$ cat src/rtl/zx_key_matrix_if.sv
// Byte stream from the PS/2 receiver plus the ULA half-row read path.
// The master side drives the scan-code strobes and CPU address; the slave returns key_row.
interface zx_key_matrix_if;
  logic [7:0] scan_code;
  logic       scan_code_ready;
  logic       scan_code_error;
  logic [7:0] A;
  logic [4:0] key_row;

  modport master (
    output scan_code, scan_code_ready, scan_code_error, A,
    input  key_row
  );

  modport slave (
    input  scan_code, scan_code_ready, scan_code_error, A,
    output key_row
  );
endinterface

$ cat src/rtl/zx_key_matrix.sv
// PS/2 set-2 scan codes to ZX Spectrum 8x5 keyboard matrix.
// key_row is purely combinational from the held-key matrix and the half-row address.
module zx_key_matrix #(
  parameter bit          CLEAR_ON_ERROR = 1'b0,
  parameter int unsigned PAUSE_SKIP     = 7
) (
  input  logic           clk,
  input  logic           reset,
  zx_key_matrix_if.slave kbd
);

  localparam int SKIP_W = (PAUSE_SKIP < 2) ? 1 : $clog2(PAUSE_SKIP + 1);

  typedef enum logic [2:0] {
    S_IDLE,
    S_EXT,
    S_BRK,
    S_EXT_BRK,
    S_SKIP
  } state_e;

  typedef enum logic [2:0] {
    T_NONE,
    T_KEY,
    T_LSHIFT,
    T_RSHIFT,
    T_COMP
  } tgt_kind_e;

  // For T_COMP, col is the composite index: 0 bksp, 1 left, 2 down, 3 up, 4 right.
  typedef struct packed {
    tgt_kind_e  kind;
    logic [2:0] row;
    logic [2:0] col;
  } key_tgt_t;

  function automatic key_tgt_t key_at(input logic [2:0] r, input logic [2:0] c);
    key_tgt_t t;
    t.kind = T_KEY;
    t.row  = r;
    t.col  = c;
    return t;
  endfunction

  function automatic key_tgt_t special(input tgt_kind_e k, input logic [2:0] c);
    key_tgt_t t;
    t.kind = k;
    t.row  = 3'd0;
    t.col  = c;
    return t;
  endfunction

  function automatic key_tgt_t map_normal(input logic [7:0] code);
    key_tgt_t t;
    t = special(T_NONE, 3'd0);
    case (code)
      8'h12: t = special(T_LSHIFT, 3'd0);
      8'h59: t = special(T_RSHIFT, 3'd0);
      8'h66: t = special(T_COMP, 3'd0);
      8'h1A: t = key_at(3'd0, 3'd1);
      8'h22: t = key_at(3'd0, 3'd2);
      8'h21: t = key_at(3'd0, 3'd3);
      8'h2A: t = key_at(3'd0, 3'd4);
      8'h1C: t = key_at(3'd1, 3'd0);
      8'h1B: t = key_at(3'd1, 3'd1);
      8'h23: t = key_at(3'd1, 3'd2);
      8'h2B: t = key_at(3'd1, 3'd3);
      8'h34: t = key_at(3'd1, 3'd4);
      8'h15: t = key_at(3'd2, 3'd0);
      8'h1D: t = key_at(3'd2, 3'd1);
      8'h24: t = key_at(3'd2, 3'd2);
      8'h2D: t = key_at(3'd2, 3'd3);
      8'h2C: t = key_at(3'd2, 3'd4);
      8'h16: t = key_at(3'd3, 3'd0);
      8'h1E: t = key_at(3'd3, 3'd1);
      8'h26: t = key_at(3'd3, 3'd2);
      8'h25: t = key_at(3'd3, 3'd3);
      8'h2E: t = key_at(3'd3, 3'd4);
      8'h45: t = key_at(3'd4, 3'd0);
      8'h46: t = key_at(3'd4, 3'd1);
      8'h3E: t = key_at(3'd4, 3'd2);
      8'h3D: t = key_at(3'd4, 3'd3);
      8'h36: t = key_at(3'd4, 3'd4);
      8'h4D: t = key_at(3'd5, 3'd0);
      8'h44: t = key_at(3'd5, 3'd1);
      8'h43: t = key_at(3'd5, 3'd2);
      8'h3C: t = key_at(3'd5, 3'd3);
      8'h35: t = key_at(3'd5, 3'd4);
      8'h5A: t = key_at(3'd6, 3'd0);
      8'h4B: t = key_at(3'd6, 3'd1);
      8'h42: t = key_at(3'd6, 3'd2);
      8'h3B: t = key_at(3'd6, 3'd3);
      8'h33: t = key_at(3'd6, 3'd4);
      8'h29: t = key_at(3'd7, 3'd0);
      8'h14: t = key_at(3'd7, 3'd1);
      8'h3A: t = key_at(3'd7, 3'd2);
      8'h31: t = key_at(3'd7, 3'd3);
      8'h32: t = key_at(3'd7, 3'd4);
      default: t = special(T_NONE, 3'd0);
    endcase
    return t;
  endfunction

  // E0 12 (fake shift) and every other unlisted extended code fall through to T_NONE.
  function automatic key_tgt_t map_ext(input logic [7:0] code);
    key_tgt_t t;
    case (code)
      8'h14:   t = key_at(3'd7, 3'd1);
      8'h6B:   t = special(T_COMP, 3'd1);
      8'h72:   t = special(T_COMP, 3'd2);
      8'h75:   t = special(T_COMP, 3'd3);
      8'h74:   t = special(T_COMP, 3'd4);
      default: t = special(T_NONE, 3'd0);
    endcase
    return t;
  endfunction

  state_e            state_q, state_d;
  logic [SKIP_W-1:0] skip_q, skip_d;
  logic              do_press, do_release, use_ext, clear_all;
  key_tgt_t          tgt;

  logic [7:0][4:0] phys_q;
  logic            lshift_q, rshift_q;
  logic [4:0]      comp_q;
  logic [7:0][4:0] eff;
  logic [4:0]      key_row_c;

  // NOTE: every always_comb output gets a default first, so no path can infer a latch.
  always_comb begin
    state_d    = state_q;
    skip_d     = skip_q;
    do_press   = 1'b0;
    do_release = 1'b0;
    use_ext    = 1'b0;
    clear_all  = 1'b0;
    if (kbd.scan_code_error) begin
      state_d   = S_IDLE;
      skip_d    = '0;
      clear_all = CLEAR_ON_ERROR;
    end else if (kbd.scan_code_ready) begin
      case (state_q)
        S_IDLE: begin
          case (kbd.scan_code)
            8'hE0: state_d = S_EXT;
            8'hF0: state_d = S_BRK;
            8'hE1: begin
              if (PAUSE_SKIP != 0) begin
                state_d = S_SKIP;
                skip_d  = SKIP_W'(PAUSE_SKIP);
              end
            end
            8'hAA:   clear_all = 1'b1;
            default: do_press  = 1'b1;
          endcase
        end
        S_EXT: begin
          if (kbd.scan_code == 8'hF0) begin
            state_d = S_EXT_BRK;
          end else begin
            do_press = 1'b1;
            use_ext  = 1'b1;
            state_d  = S_IDLE;
          end
        end
        S_BRK: begin
          do_release = 1'b1;
          state_d    = S_IDLE;
        end
        S_EXT_BRK: begin
          do_release = 1'b1;
          use_ext    = 1'b1;
          state_d    = S_IDLE;
        end
        S_SKIP: begin
          if (skip_q <= SKIP_W'(1)) begin
            skip_d  = '0;
            state_d = S_IDLE;
          end else begin
            skip_d = skip_q - SKIP_W'(1);
          end
        end
        default: state_d = S_IDLE;
      endcase
    end
  end

  assign tgt = use_ext ? map_ext(kbd.scan_code) : map_normal(kbd.scan_code);

  // NOTE: sequential state uses non-blocking assignments so every register samples pre-edge values.
  always_ff @(posedge clk or negedge reset) begin
    if (!reset) begin
      state_q <= S_IDLE;
      skip_q  <= '0;
    end else begin
      state_q <= state_d;
      skip_q  <= skip_d;
    end
  end

  // NOTE: the 40-bit matrix is plain flops, not a RAM, so it takes the async reset like any other state.
  always_ff @(posedge clk or negedge reset) begin
    if (!reset) begin
      phys_q   <= '0;
      lshift_q <= 1'b0;
      rshift_q <= 1'b0;
      comp_q   <= '0;
    end else if (clear_all) begin
      phys_q   <= '0;
      lshift_q <= 1'b0;
      rshift_q <= 1'b0;
      comp_q   <= '0;
    end else if (do_press || do_release) begin
      case (tgt.kind)
        T_KEY:    phys_q[tgt.row][tgt.col] <= do_press;
        T_LSHIFT: lshift_q                 <= do_press;
        T_RSHIFT: rshift_q                 <= do_press;
        T_COMP:   comp_q[tgt.col]          <= do_press;
        default:  ;
      endcase
    end
  end

  // Composite keys OR into CS and their digit without touching the physical bits.
  always_comb begin
    eff       = phys_q;
    eff[0][0] = lshift_q | rshift_q | (|comp_q);
    eff[4][0] = phys_q[4][0] | comp_q[0];
    eff[3][4] = phys_q[3][4] | comp_q[1];
    eff[4][4] = phys_q[4][4] | comp_q[2];
    eff[4][3] = phys_q[4][3] | comp_q[3];
    eff[4][2] = phys_q[4][2] | comp_q[4];
  end

  always_comb begin
    key_row_c = '1;
    for (int r = 0; r < 8; r++) begin
      if (!kbd.A[r]) key_row_c = key_row_c & ~eff[r];
    end
  end

  assign kbd.key_row = key_row_c;

endmodule

$ cat src/flat_wrapper.sv
// flat-port wrapper written by rule: the top's interface ports become plain ports
module zx_key_matrix_flat 
#(
  parameter bit          CLEAR_ON_ERROR = 1'b0,
  parameter int unsigned PAUSE_SKIP     = 7
)
  (clk, reset, kbd_scan_code, kbd_scan_code_ready, kbd_scan_code_error, kbd_A, kbd_key_row);
  zx_key_matrix_if kbd_i ();
  input  logic clk;
  input  logic reset;
  input wire logic [$bits(kbd_i.scan_code)-1:0] kbd_scan_code;
  input wire logic [$bits(kbd_i.scan_code_ready)-1:0] kbd_scan_code_ready;
  input wire logic [$bits(kbd_i.scan_code_error)-1:0] kbd_scan_code_error;
  input wire logic [$bits(kbd_i.A)-1:0] kbd_A;
  output wire logic [$bits(kbd_i.key_row)-1:0] kbd_key_row;
  assign kbd_i.scan_code = kbd_scan_code;
  assign kbd_i.scan_code_ready = kbd_scan_code_ready;
  assign kbd_i.scan_code_error = kbd_scan_code_error;
  assign kbd_i.A = kbd_A;
  assign kbd_key_row = kbd_i.key_row;
  zx_key_matrix #(.CLEAR_ON_ERROR(CLEAR_ON_ERROR), .PAUSE_SKIP(PAUSE_SKIP)) u_core (.clk(clk), .reset(reset), .kbd(kbd_i));
endmodule
$ cat config.mk
export PLATFORM = ihp-sg13g2
export DESIGN_NAME = zx_key_matrix_flat
export DESIGN_NICKNAME = d
export VERILOG_FILES = /design/src/rtl/zx_key_matrix_if.sv /design/src/rtl/zx_key_matrix.sv /design/src/flat_wrapper.sv
export SDC_FILE = /design/constraint.sdc
export NUM_CORES = 1
export LEC_CHECK = 0
export ABC_AREA = 1
export BUFFER_PORTS_ARGS = -buffer_cell sg13g2_buf_2
export CORE_ASPECT_RATIO = 0.5
export CORE_MARGIN = 25
export CORE_UTILIZATION = 40
export DETAILED_ROUTE_END_ITERATION = 8
export GPL_TIMING_DRIVEN = 0
export MAX_ROUTING_LAYER = Metal4
export PLACE_DENSITY = 0.55
export SYNTH_ARGS = -nofsm -noshare
export SYNTH_HDL_FRONTEND = slang
export SYNTH_SLANG_ARGS = --single-unit
$ cat constraint.sdc
create_clock -name clk -period 1.45 [get_ports clk]
set_input_delay 0.0725 -clock clk [delete_from_list [all_inputs] [get_ports clk]]
set_output_delay 0.0725 -clock clk [all_outputs]
set_load 0.01 [all_outputs]
==> impl_results.md, run 1 <==
- Status: finished with violations
- Failing checks: negative setup slack
- Post-synthesis xor/xnor area fraction: 0.002006
- Leading area contributor after synthesis: dfrbpq_1
- Max-slew headroom: 0.8893
- CTS max path bufs: 2
- Comb pwr share: 0.138
- Max_cap viols: 0
- Commonest cells post-synth: nand2_1, nand3_1, dfrbpq_1
- Final setup viols: 41
- Routability Congestion: 0.5782
- RSZ-0062 raised after global routing: yes
- CTS tree: done
- Antenna viol nets, final: 0
- Post-Syn Instances: 590
- DRT iter0 DRCs: 308
- Share of cells above drive strength 1: 0.2527
- Share of the synthesized area in the top cell type: 0.3520
- Vias in the first global route: ~4500
- Clk pin slew, worst setup/hold paths: about 0.030 ns
- Sequential area share after synthesis: 0.3520
- Arrival time worst endpoint: 1.61 ns
- Top_reg_cell synth: dfrbpq_1
- Mapped Area: 0.007238 sq mm
- Total track usage: 0.1000
- Largest family of logic cells by synthesized area: simple AND/OR/NAND/NOR gates
- Worst setup path category: in -> reg
- Area contributors post-synth: dfrbpq_1, nand2_1, nand3_1, o21ai_1, inv_1
- Pwr/cell area: ~360 mW/mm^2
- Area Growth Syn to Fin: 28.65%
- Post-Syn Area per Cell: 12.27 sq um
- CTS buffer count: 9
- Initial Utilization: 0.4208
- Num ports: 25
- Nets: ~750
- Diodes inserted: 0
- Net Sw Frac: 0.1992
- Post-Route WL: 19120 microns
- Max-fanout violation count: 0
- Clock share of power: 0.257
- Period utilization: 1.068
- Core ar.: 0.01720 sq mm
- Clock Sink Count: 52
- Vias: 4431
- Worst Setup Start Kind: primary input
- Die area: 0.03486 sq mm
- Post-DP HPWL: 13800 microns
- Pre-CTS setup slack: -0.9920 ns
- Die span in y: around 150 microns
- Global-route wire length before repair: approximately 29000 microns
- Maximum clock rate: 645.9 MHz
- Synth Warn #: 1
- Syn nets: 610
- Die Wd: 240.2 microns
- Final clock skew: 0.005545 ns
- Final Max Slew Viols: 0
- Worst-Margin Slew: 0.2775 ns
- CTS root buf: buf_8
- Simple-gate portion of the synthesized area: 0.4555
- Fin Hold WS: 0.1469 ns
- H-tree Lvls: 3
- Pin count of the biggest net entering global routing: 9
- Drt first pass iters: 4
- Final Hold Viols: 0
- Routed len/inst: 25.98 microns
- P_int: between 2000 and 3000 uW
- Maximum VDD drop: 10460 uV
- Sequential power share: 0.606
- Mux cell area share after synthesis: 0
- Critical path peak fanout: 8
- Most instantiated library cell after synthesis: nand2_1
- Hold WC Path Type: in -> reg
- Via density per instance: 6.020
- Clk Latency, worst-skew pair: about 0.18 ns
- Final setup margin: -0.09833 ns
- Total Power: 3334 uW
- CP Data Required Time: 1.51 ns
- Post-synth cell types: 32
- Site Rows: 24
- Fin crit period: around 1.5 ns
- GR Overflow Total: 0
- Leakage: 0.5543 uW
- Port Buffers: 20
- Critical path capture point type: flop
- Post-synthesis register bit count: 52
- Compound-cell area share of the yosys netlist: 0.08644
- Antenna violations before repair: 0
- Tap Count: 0
- Sw Pwr: 664.3 uW
- # DRC: 0
==> power by group through the flow <==
stage | clock network [uW] | registers (uW) | logic [uW]
after floorplan | 0 | 2030 | 224
after global placement | 0 | 2040 | 337
after detailed placement | 0 | 2040 | 349
after CTS | 870 | 2020 | 425
after global routing | 932 | 2020 | 499
final | 855 | 2020 | 459
==> critical path, cell delays in order <==
cell and delay (ns):
buf_16 0.06, buf_16 0.07, nor2_2 0.07, buf_1 0.07
buf_1 0.09, inv_2 0.07, nor2_2 0.06, a21oi_1 0.05
nand2_1 0.06, nand2_1 0.05, nand2_1 0.04, nand2_1 0.05
nand2_1 0.06, nand2_1 0.08, nand2_2 0.07, nand2_2 0.05
nand2_2 0.05, buf_8 0.08, buf_16 0.07, buf_16 0.07
buf_16 0.07, nand3_1 0.09, nand2_1 0.05, nand2_1 0.05
==> per-layer routing <==
layer / vias to the layer above / wire length, microns / global-route usage
Metal2: 2054 / 9003 / 0.1628
Metal1: 2247 / - / -
Metal4: 0 / 813 / 0.0006191
Metal3: 130 / 9300 / 0.1288
Metal5: - / 0 / -
==> area by class of cell <==
class / count / area [sq um]
Fill cell: 1024 / 7889
Timing Repair Buffer: 135 / 1595
Buffer: 16 / 435.5
Clock buffer: 9 / 212.3
Clock inverter: 4 / 21.77
Inverter: 62 / 430.0
Sequential cell: 52 / 2553
Multi-Input combinational cell: 458 / 4064
==> flip-flops by register name, summed over array words and instances, names as in the netlist <==
signal and cells:
u_core.state_q 3, u_core.lshift_q 1, u_core.comp_q 5, u_core.skip_q 3, u_core.rshift_q 1, u_core.eff 34, u_core.phys_q 5
==> metrics by stage <==
| step | instances | setup TNS [ns] | cell area, sq um | utilization |
|---|---|---|---|---|
| global placement | 610 | -10.91 | 7419 | 0.4313 |
| floorplan | 590 | 0 | 7238 | - |
| detailed placement | 634 | -35.17 | 7593 | 0.4415 |
| finish | 736 | -2.168 | 9312 | 0.5414 |
| global route | 736 | -7.988 | 9312 | 0.5414 |
| CTS | 722 | -1.525 | 9010 | 0.5238 |
==> layout by cell type, fill, tap and decap left out, types with 10 or more instances in the layout <==
cell      Yosys  routed
buf_2         3      34
o21ai_1      31      31
inv_2         8      15
inv_1        49      43
a22oi_1      11      11
nand3_1      67      67
dfrbpq_1     52      49
buf_16        1      13
buf_8        10      29
nor2_2       17      25
a21oi_1      12      10
nand2_2      19      34
nor2_1       33      25
nand2_1     203     188
nor2b_1      12      11
buf_1         1      77
==> path summary, 6_finish.rpt <==
| path | start | endpoint | slack (ns) | cells after the start |
|---|---|---|---|---|
| worst max-delay path | kbd_scan_code[3] | u_core.eff[6] | -0.1 | 24 |
| worst min-delay path | kbd_scan_code_error | u_core.state_q[1] | 0.15 | 4 |
| worst max register to register | u_core.state_q[0] | u_core.eff[6] | -0.08 | 18 |
| worst min register to register | u_core.eff[37] | u_core.eff[37] | 0.28 | 2 |
| max in group asynchronous | reset | u_core.skip_q[2] | 0.49 | 4 |
| min in group asynchronous | reset | u_core.rshift_q | 0.37 | 2 |
==> logic make-up after synthesis <==
kind of cell	Yosys count
compound gates	62
buf+inv	80
flops	52
xor+xnor	1
simple gates	395
==> repair_timing <==
item	in CTS	in global routing
hold buffers	0	0
gates resized for setup	87	32
endpoints found under the hold margin	0	0
setup buffers	79	21
pin swaps	37	32
setup endpoints to repair	46	49
(Power assumes the default switching activity.)
==> run 2, diff against run 1 <==
--- a/config.mk
+++ b/config.mk
@@ -9,11 +9,11 @@
 export BUFFER_PORTS_ARGS = -buffer_cell sg13g2_buf_2
 export CORE_ASPECT_RATIO = 0.5
 export CORE_MARGIN = 25
-export CORE_UTILIZATION = 40
+export CORE_UTILIZATION = 50
 export DETAILED_ROUTE_END_ITERATION = 8
 export GPL_TIMING_DRIVEN = 0
 export MAX_ROUTING_LAYER = Metal4
-export PLACE_DENSITY = 0.55
+export PLACE_DENSITY = 0.67
 export SYNTH_ARGS = -nofsm -noshare
 export SYNTH_HDL_FRONTEND = slang
 export SYNTH_SLANG_ARGS = --single-unit
==> run 2 against run 1 <==
  * The flow still finishes with violations (negative setup slack)
  * First-iteration DRC count is 6.8% higher
  * Largest cell class unchanged
  * Sequential power hardly changed
  * Power shrank 0.99%
  * Cell count decreased by 1.2%
  * Sequential share of layout area rose by 0.46 points
  * Maximum frequency decreased by 3.5%
  * Global-route usage grew 1.3 points
  * Setup slack lost 0.057 ns
  * Count of clock-buffer cells in the layout is the same
  * Non-clock buffer count fell by 9
  * Cell area is 1.7% lower
  * Die area shrank 15%
  * Largest power group unchanged
==> impl_results.md, run 2 (same netlist as run 1, synthesis figures left out) <==
- Critical path peak fanout: 6
- Max-fanout violation count: 0
- Post-Route WL: 18090 microns
- Maximum clock rate: 623.0 MHz
- Worst-Margin Slew: around 0.26 ns
- Hold WC Path Type: in -> reg
- Fillers: 733
- Vias in the first global route: roughly 4300
- Die Wd: 220.2 microns
- DRT iter0 DRCs: 329
- Cells along the critical path: nor2_2 > nand2_2 > nor2_2 > nand3_1 > nand2_1 > nand2_2 > buf_8 > buf_4 > inv_8 > nor2_2 > o21ai_1 > buf_2 > inv_4 > o21ai_1 > nand2_1
- Final Max Slew Viols: 0
- CTS root buf: buf_8
- Status: finished with violations
- CTS max path bufs: 2
- Drt first pass iters: 5
- CTS buffer count: 9
- Area Growth Syn to Fin: 26.52%
- Final Hold Viols: 0
- CTS tree: done
- Share of cells above drive strength 1: 0.2627
- Total track usage: 0.1127
- Metal3 Wirelength: roughly 8500 microns
- Leakage: 0.3746 uW
- Final Util: 0.6499
- FF/Latch Area: about 0.0026 sq mm
- Routability Congestion: about 0.59
- Pin count of the biggest net entering global routing: 9
- Pwr/cell area: 360.5 mW/mm^2
- Final setup viols: 41
- Largest delay share family, worst path: simple AND/OR/NAND/NOR gates
- Metal2 wire length: approximately 8600 microns
- Worst Setup Start Kind: flop
- Final clock skew: 0.003165 ns
- Port Buffers: 20
- Max_cap viols: 0
- Initial Utilization: 0.5136
- Antenna violations before repair: 0
- Fin crit period: 1.605 ns
- Largest register FFs: 34
- # DRC: 0
- CP max stage cell: dfrbpq_2
- Final setup margin: -0.1550 ns
- Clk pin slew, worst setup/hold paths: 0.03 ns
- Worst path max stage delay: 0.20 ns
- Global-route wire length before repair: between 20000 and 30000 microns
- Post-DP HPWL: 13100 microns
- Die area: 0.02974 sq mm
- Antenna viol nets, final: 0
- Site Rows: 22
- Die span in y: ~140 microns
- Worst setup path category: reg -> reg
- Routed len/inst: 24.88 microns
- Metal4 wire length: between 900 and 1000 microns
- Tap Count: 0
- GR Overflow Total: 0
- RSZ-0062 raised after global routing: yes
- Multi-input gate area in the final layout: around 0.0041 sq mm
- Critical path capture point type: flop
- Core ar.: around 0.014 sq mm
- Diodes inserted: 0
- Maximum VDD drop: 5985 uV
- Pre-CTS setup slack: -0.9612 ns
- Clock Sink Count: 52
- Most frequent cells in the layout: nand2_1, buf_1, nand3_1, dfrbpq_1, inv_1
- Max-slew headroom: 0.8954
- Commonest non-fill, non-tap cell in the layout: nand2_1
- CP Data Required Time: ~1.5 ns
- Failing checks: negative setup slack
- Num ports: 25
- H-tree Lvls: 3
- Arrival time worst endpoint: 1.65 ns
- CP bufs+invs: 5
- Clk Latency, worst-skew pair: 0.17 ns
- Vias: around 4400
- Nets: 745
- Period utilization: 1.107
- Most common cell on crit path: nor2_2
- Via density per instance: 6.063
run 2: changes by cell type in the layout (fill, tap and decap cells not counted), sizes merged:
cell  previous run  this run
buf            160       151
run 2: area by class of cell:
cell class	instances	area share
inverter	62	0.04716
buffer	16	0.04557
multi-input combinational	458	0.4466
clock buffer	9	0.02318
timing repair buffer	126	0.1563
clock inverter	4	0.002378
sequential	52	0.2788
run 2: where the power goes:
group / internal (uW) / total (uW) / switching [uW]
Combinational: 200 / 454 / 254
Sequential: 2000 / 2020 / 21.0
Clock: 465 / 826 / 360
run 2: path summary, 6_finish.rpt:
| kind | startpoint | endpoint | slack, ns | cells past startpoint |
|---|---|---|---|---|
| hold reg to reg | u_core.eff[29] | u_core.eff[29] | 0.28 | 2 |
| max in group asynchronous | reset | u_core.skip_q[1] | 0.56 | 4 |
| min in group asynchronous | reset | u_core.eff[4] | 0.33 | 2 |
| setup reg to reg | u_core.state_q[1] | u_core.comp_q[1] | -0.16 | 15 |
| setup / recovery | u_core.state_q[1] | u_core.comp_q[1] | -0.16 | 15 |
| hold / removal | kbd_scan_code_error | u_core.state_q[1] | 0.15 | 4 |
run 2: timing repair:
action	CTS	global route
hold buffers	0	0
pin swaps	28	36
endpoints found under the setup margin	46	52
setup buffers	64	31
resized for setup	76	46
run 2: per-stage QoR:
step	power, uW	instance area [sq um]	instances	setup TNS (ns)	hold slack [ns]
2_1_floorplan	2257	7238	590	0	0.1695
3_3_place_gp	2367	7419	610	-7.367	0.2767
3_5_place_dp	2381	7593	634	-35.08	0.2769
4_1_cts	3268	8771	708	-0.2625	0.1275
5_1_grt	3418	9157	727	-6.579	0.1419
6_report	3301	9157	727	-2.314	0.1495
run 2: worst reg2reg max path: stages, from the launching register on:
cell      delay, ns
dfrbpq_2       0.20
nor2_2         0.08
nand2_2        0.07
nor2_2         0.08
nand3_1        0.09
nand2_1        0.07
nand2_2        0.08
buf_8          0.10
buf_4          0.08
inv_8          0.04
nor2_2         0.05
o21ai_1        0.13
buf_2          0.15
inv_4          0.04
o21ai_1        0.12
nand2_1        0.09
run 2: per-layer routing:
metal | part of all wire | track usage
Metal2 | 0.48 | 0.1935
Metal4 | 0.053 | 0.0003057
Metal3 | 0.47 | 0.1367
Metal5 | 0 | -
==> run 3, diff against run 2 <==
==> constraint.sdc (replaced) <==
create_clock -name clk -period 1.45 [get_ports clk]
set_input_delay 0.2175 -clock clk [delete_from_list [all_inputs] [get_ports clk]]
set_output_delay 0.2175 -clock clk [all_outputs]
set_load 0.01 [all_outputs]
==> run 3 against run 2 <==
  * Critical endpoint is now u_core.eff[3]
  * Sequential share of layout area shrank 0.44 points
  * The flow still finishes with violations (negative setup slack)
  * Worst hold slack gained 0.13 ns
  * Register-to-register slack lost 0.04 ns
  * Sequential cell count is the same
  * Power grew 0.57%
  * Via count grew 1.2%
  * Non-clock buffer count shrank 5
==> impl_results.md, run 3 (same netlist as run 1, synthesis figures left out) <==
- Vias: 4462
- Antenna violations before repair: 0
- Nets: 740
- Global-route wire length before repair: 27750 microns
- H-tree Lvls: 3
- Worst path max stage delay: 0.17 ns
- Max_cap viols: 0
- CP Data Required Time: 1.50 ns
- Arrival time worst endpoint: roughly 1.8 ns
- Total track usage: 0.1133
- Metal3 Wirelength: 8682 microns
- Hold WC Path Type: reg -> reg
- Initial Utilization: 0.5136
- Failing checks: negative setup slack
- Die span in y: 135.1 microns
- Metal4 wire length: approximately 1500 microns
- Via density per instance: 6.180
- Status: finished with violations
- Num ports: 25
- Routability Congestion: slightly below 0.6
- RSZ-0062 raised after global routing: yes
- Final Max Slew Viols: 0
- Critical path capture point type: flop
- Largest register FFs: 34
- DRT iter0 DRCs: approximately 410
- CTS Hold Bufs: 0
- Placed Instances: 634
- Leakage: 0.3644 uW
- Max-slew headroom: 0.8876
- Critical path peak fanout: 8
- Final Util: 0.6594
- Post-route cell area: 0.009292 sq mm
- Routed len/inst: about 26 microns
- Clk Latency, worst-skew pair: 0.18 ns
- Clock Sink Count: 52
- Fillers: 759
- Worst setup path category: in -> reg
- Drt first pass iters: 5
- Largest delay share family, worst path: simple AND/OR/NAND/NOR gates
- Post-Layout Cell Count: 722
- CP bufs+invs: 9
- GR Overflow Total: 0
- Diodes inserted: 0
- Maximum VDD drop: 4367 uV
- Max-fanout violation count: 0
- Worst-Margin Slew: 0.2818 ns
- FF/Latch Area: 0.002549 sq mm
- Tap Count: 0
- Final Hold Viols: 0
- Die area: 0.02974 sq mm
- Clk pin slew, worst setup/hold paths: 0.03 ns
- CTS root buf: buf_8
- Metal2 wire length: 8257 microns
- Multi-input gate area in the final layout: about 0.0041 sq mm
- Antenna viol nets, final: 0
- Post-DP HPWL: 12920 microns
- Placed instance area: ~0.0076 sq mm
- Vias in the first global route: 4342
- Final setup viols: 44
- Period utilization: 1.199
- Core ar.: ~0.014 sq mm
- Post-Route WL: 18410 microns
- Worst Setup Start Kind: primary input
- CTS tree: done
- Fin crit period: between 1.5 and 2 ns
- Commonest non-fill, non-tap cell in the layout: nand2_1
- # DRC: 0
- Port Buffers: 20
- Die Wd: 220.2 microns
- Share of cells above drive strength 1: 0.2701
- CTS buffer count: 9
- Area Growth Syn to Fin: 28.38%
- Total Power: ~3300 uW
- Pin count of the biggest net entering global routing: 9
- Site Rows: 22
- Final setup margin: -0.2886 ns
- Pre-CTS setup slack: -1.013 ns
- Final clock skew: 0.003528 ns
- Most frequent cells in the layout: nand2_1, nand3_1, buf_1, dfrbpq_1, nand2_2
- Pwr/cell area: 357.3 mW/mm^2
- Cells along the critical path: buf_16 > buf_16 > nor2_2 > buf_1 > buf_2 > inv_2 > nor2_2 > a21oi_1 > nand2_1 > nand2_1 > nand2_1 > nand2_1 > nand2_2 > nand2_2 > nand2_2 > nand2_2 > nand2_2 > buf_8 > buf_16 > buf_8 > buf_16 > nand4_1 > nand2_1
- Maximum clock rate: 575.2 MHz
- CP max stage cell: nand4_1
- CTS max path bufs: 2
## run 3: path summary, 6_finish.rpt
path                              startpoint  slack [ns]               to  depth (start not counted)
setup reg to reg           u_core.state_q[0]       -0.20    u_core.eff[3]                         15
setup / recovery            kbd_scan_code[3]       -0.29    u_core.eff[3]                         23
hold / removal               u_core.rshift_q        0.28  u_core.rshift_q                          2
hold reg to reg              u_core.rshift_q        0.28  u_core.rshift_q                          2
max in group asynchronous              reset        0.42   u_core.eff[35]                          4
min in group asynchronous              reset        0.35    u_core.eff[9]                          2
## run 3: layer usage
| metal | vias up | share of wire | global-route usage |
|---|---|---|---|
| Metal5 | - | 0 | - |
| Metal3 | 223 | 0.47 | 0.1392 |
| Metal1 | 2205 | - | - |
| Metal4 | 0 | 0.080 | 0.001070 |
| Metal2 | 2034 | 0.45 | 0.1912 |
## run 3: metrics by stage
stage                     TNS, ns  hold slack (ns)
final                      -8.172           0.2843
after global routing       -11.76           0.2797
after CTS                  -5.305           0.2637
after detailed placement   -39.12           0.2779
after global placement     -13.83           0.2743
after floorplan           -0.2370           0.2633
## run 3: where the power goes
group	total [uW]	switching [uW]	internal (uW)
clock	831	365	465
sequential	2020	22.0	2000
combinational	467	261	206
## run 3: worst reg2reg max path: cells and delay by family (launching register included)
| family | cells | stage delay, ns |
|---|---|---|
| flip-flops | 1 | 0.20 |
| buffers and inverters | 7 | 0.57 |
| AND/OR/NAND/NOR | 8 | 0.76 |
## run 3: final cells by class
type                    count  share of cell area
plain buffers              16             0.04628
repair buffers            121              0.1642
flip-flops and latches     52              0.2744
clock inverters             4            0.002343
clock buffers               9             0.02285
inverters                  62             0.04550
multi-input cells         458              0.4444
## run 3: repair_timing
item / CTS / global route
gates resized for setup: 90 / 39
setup buffers: 63 / 30
endpoints found under the setup margin: 46 / 47
pin swaps: 33 / 33
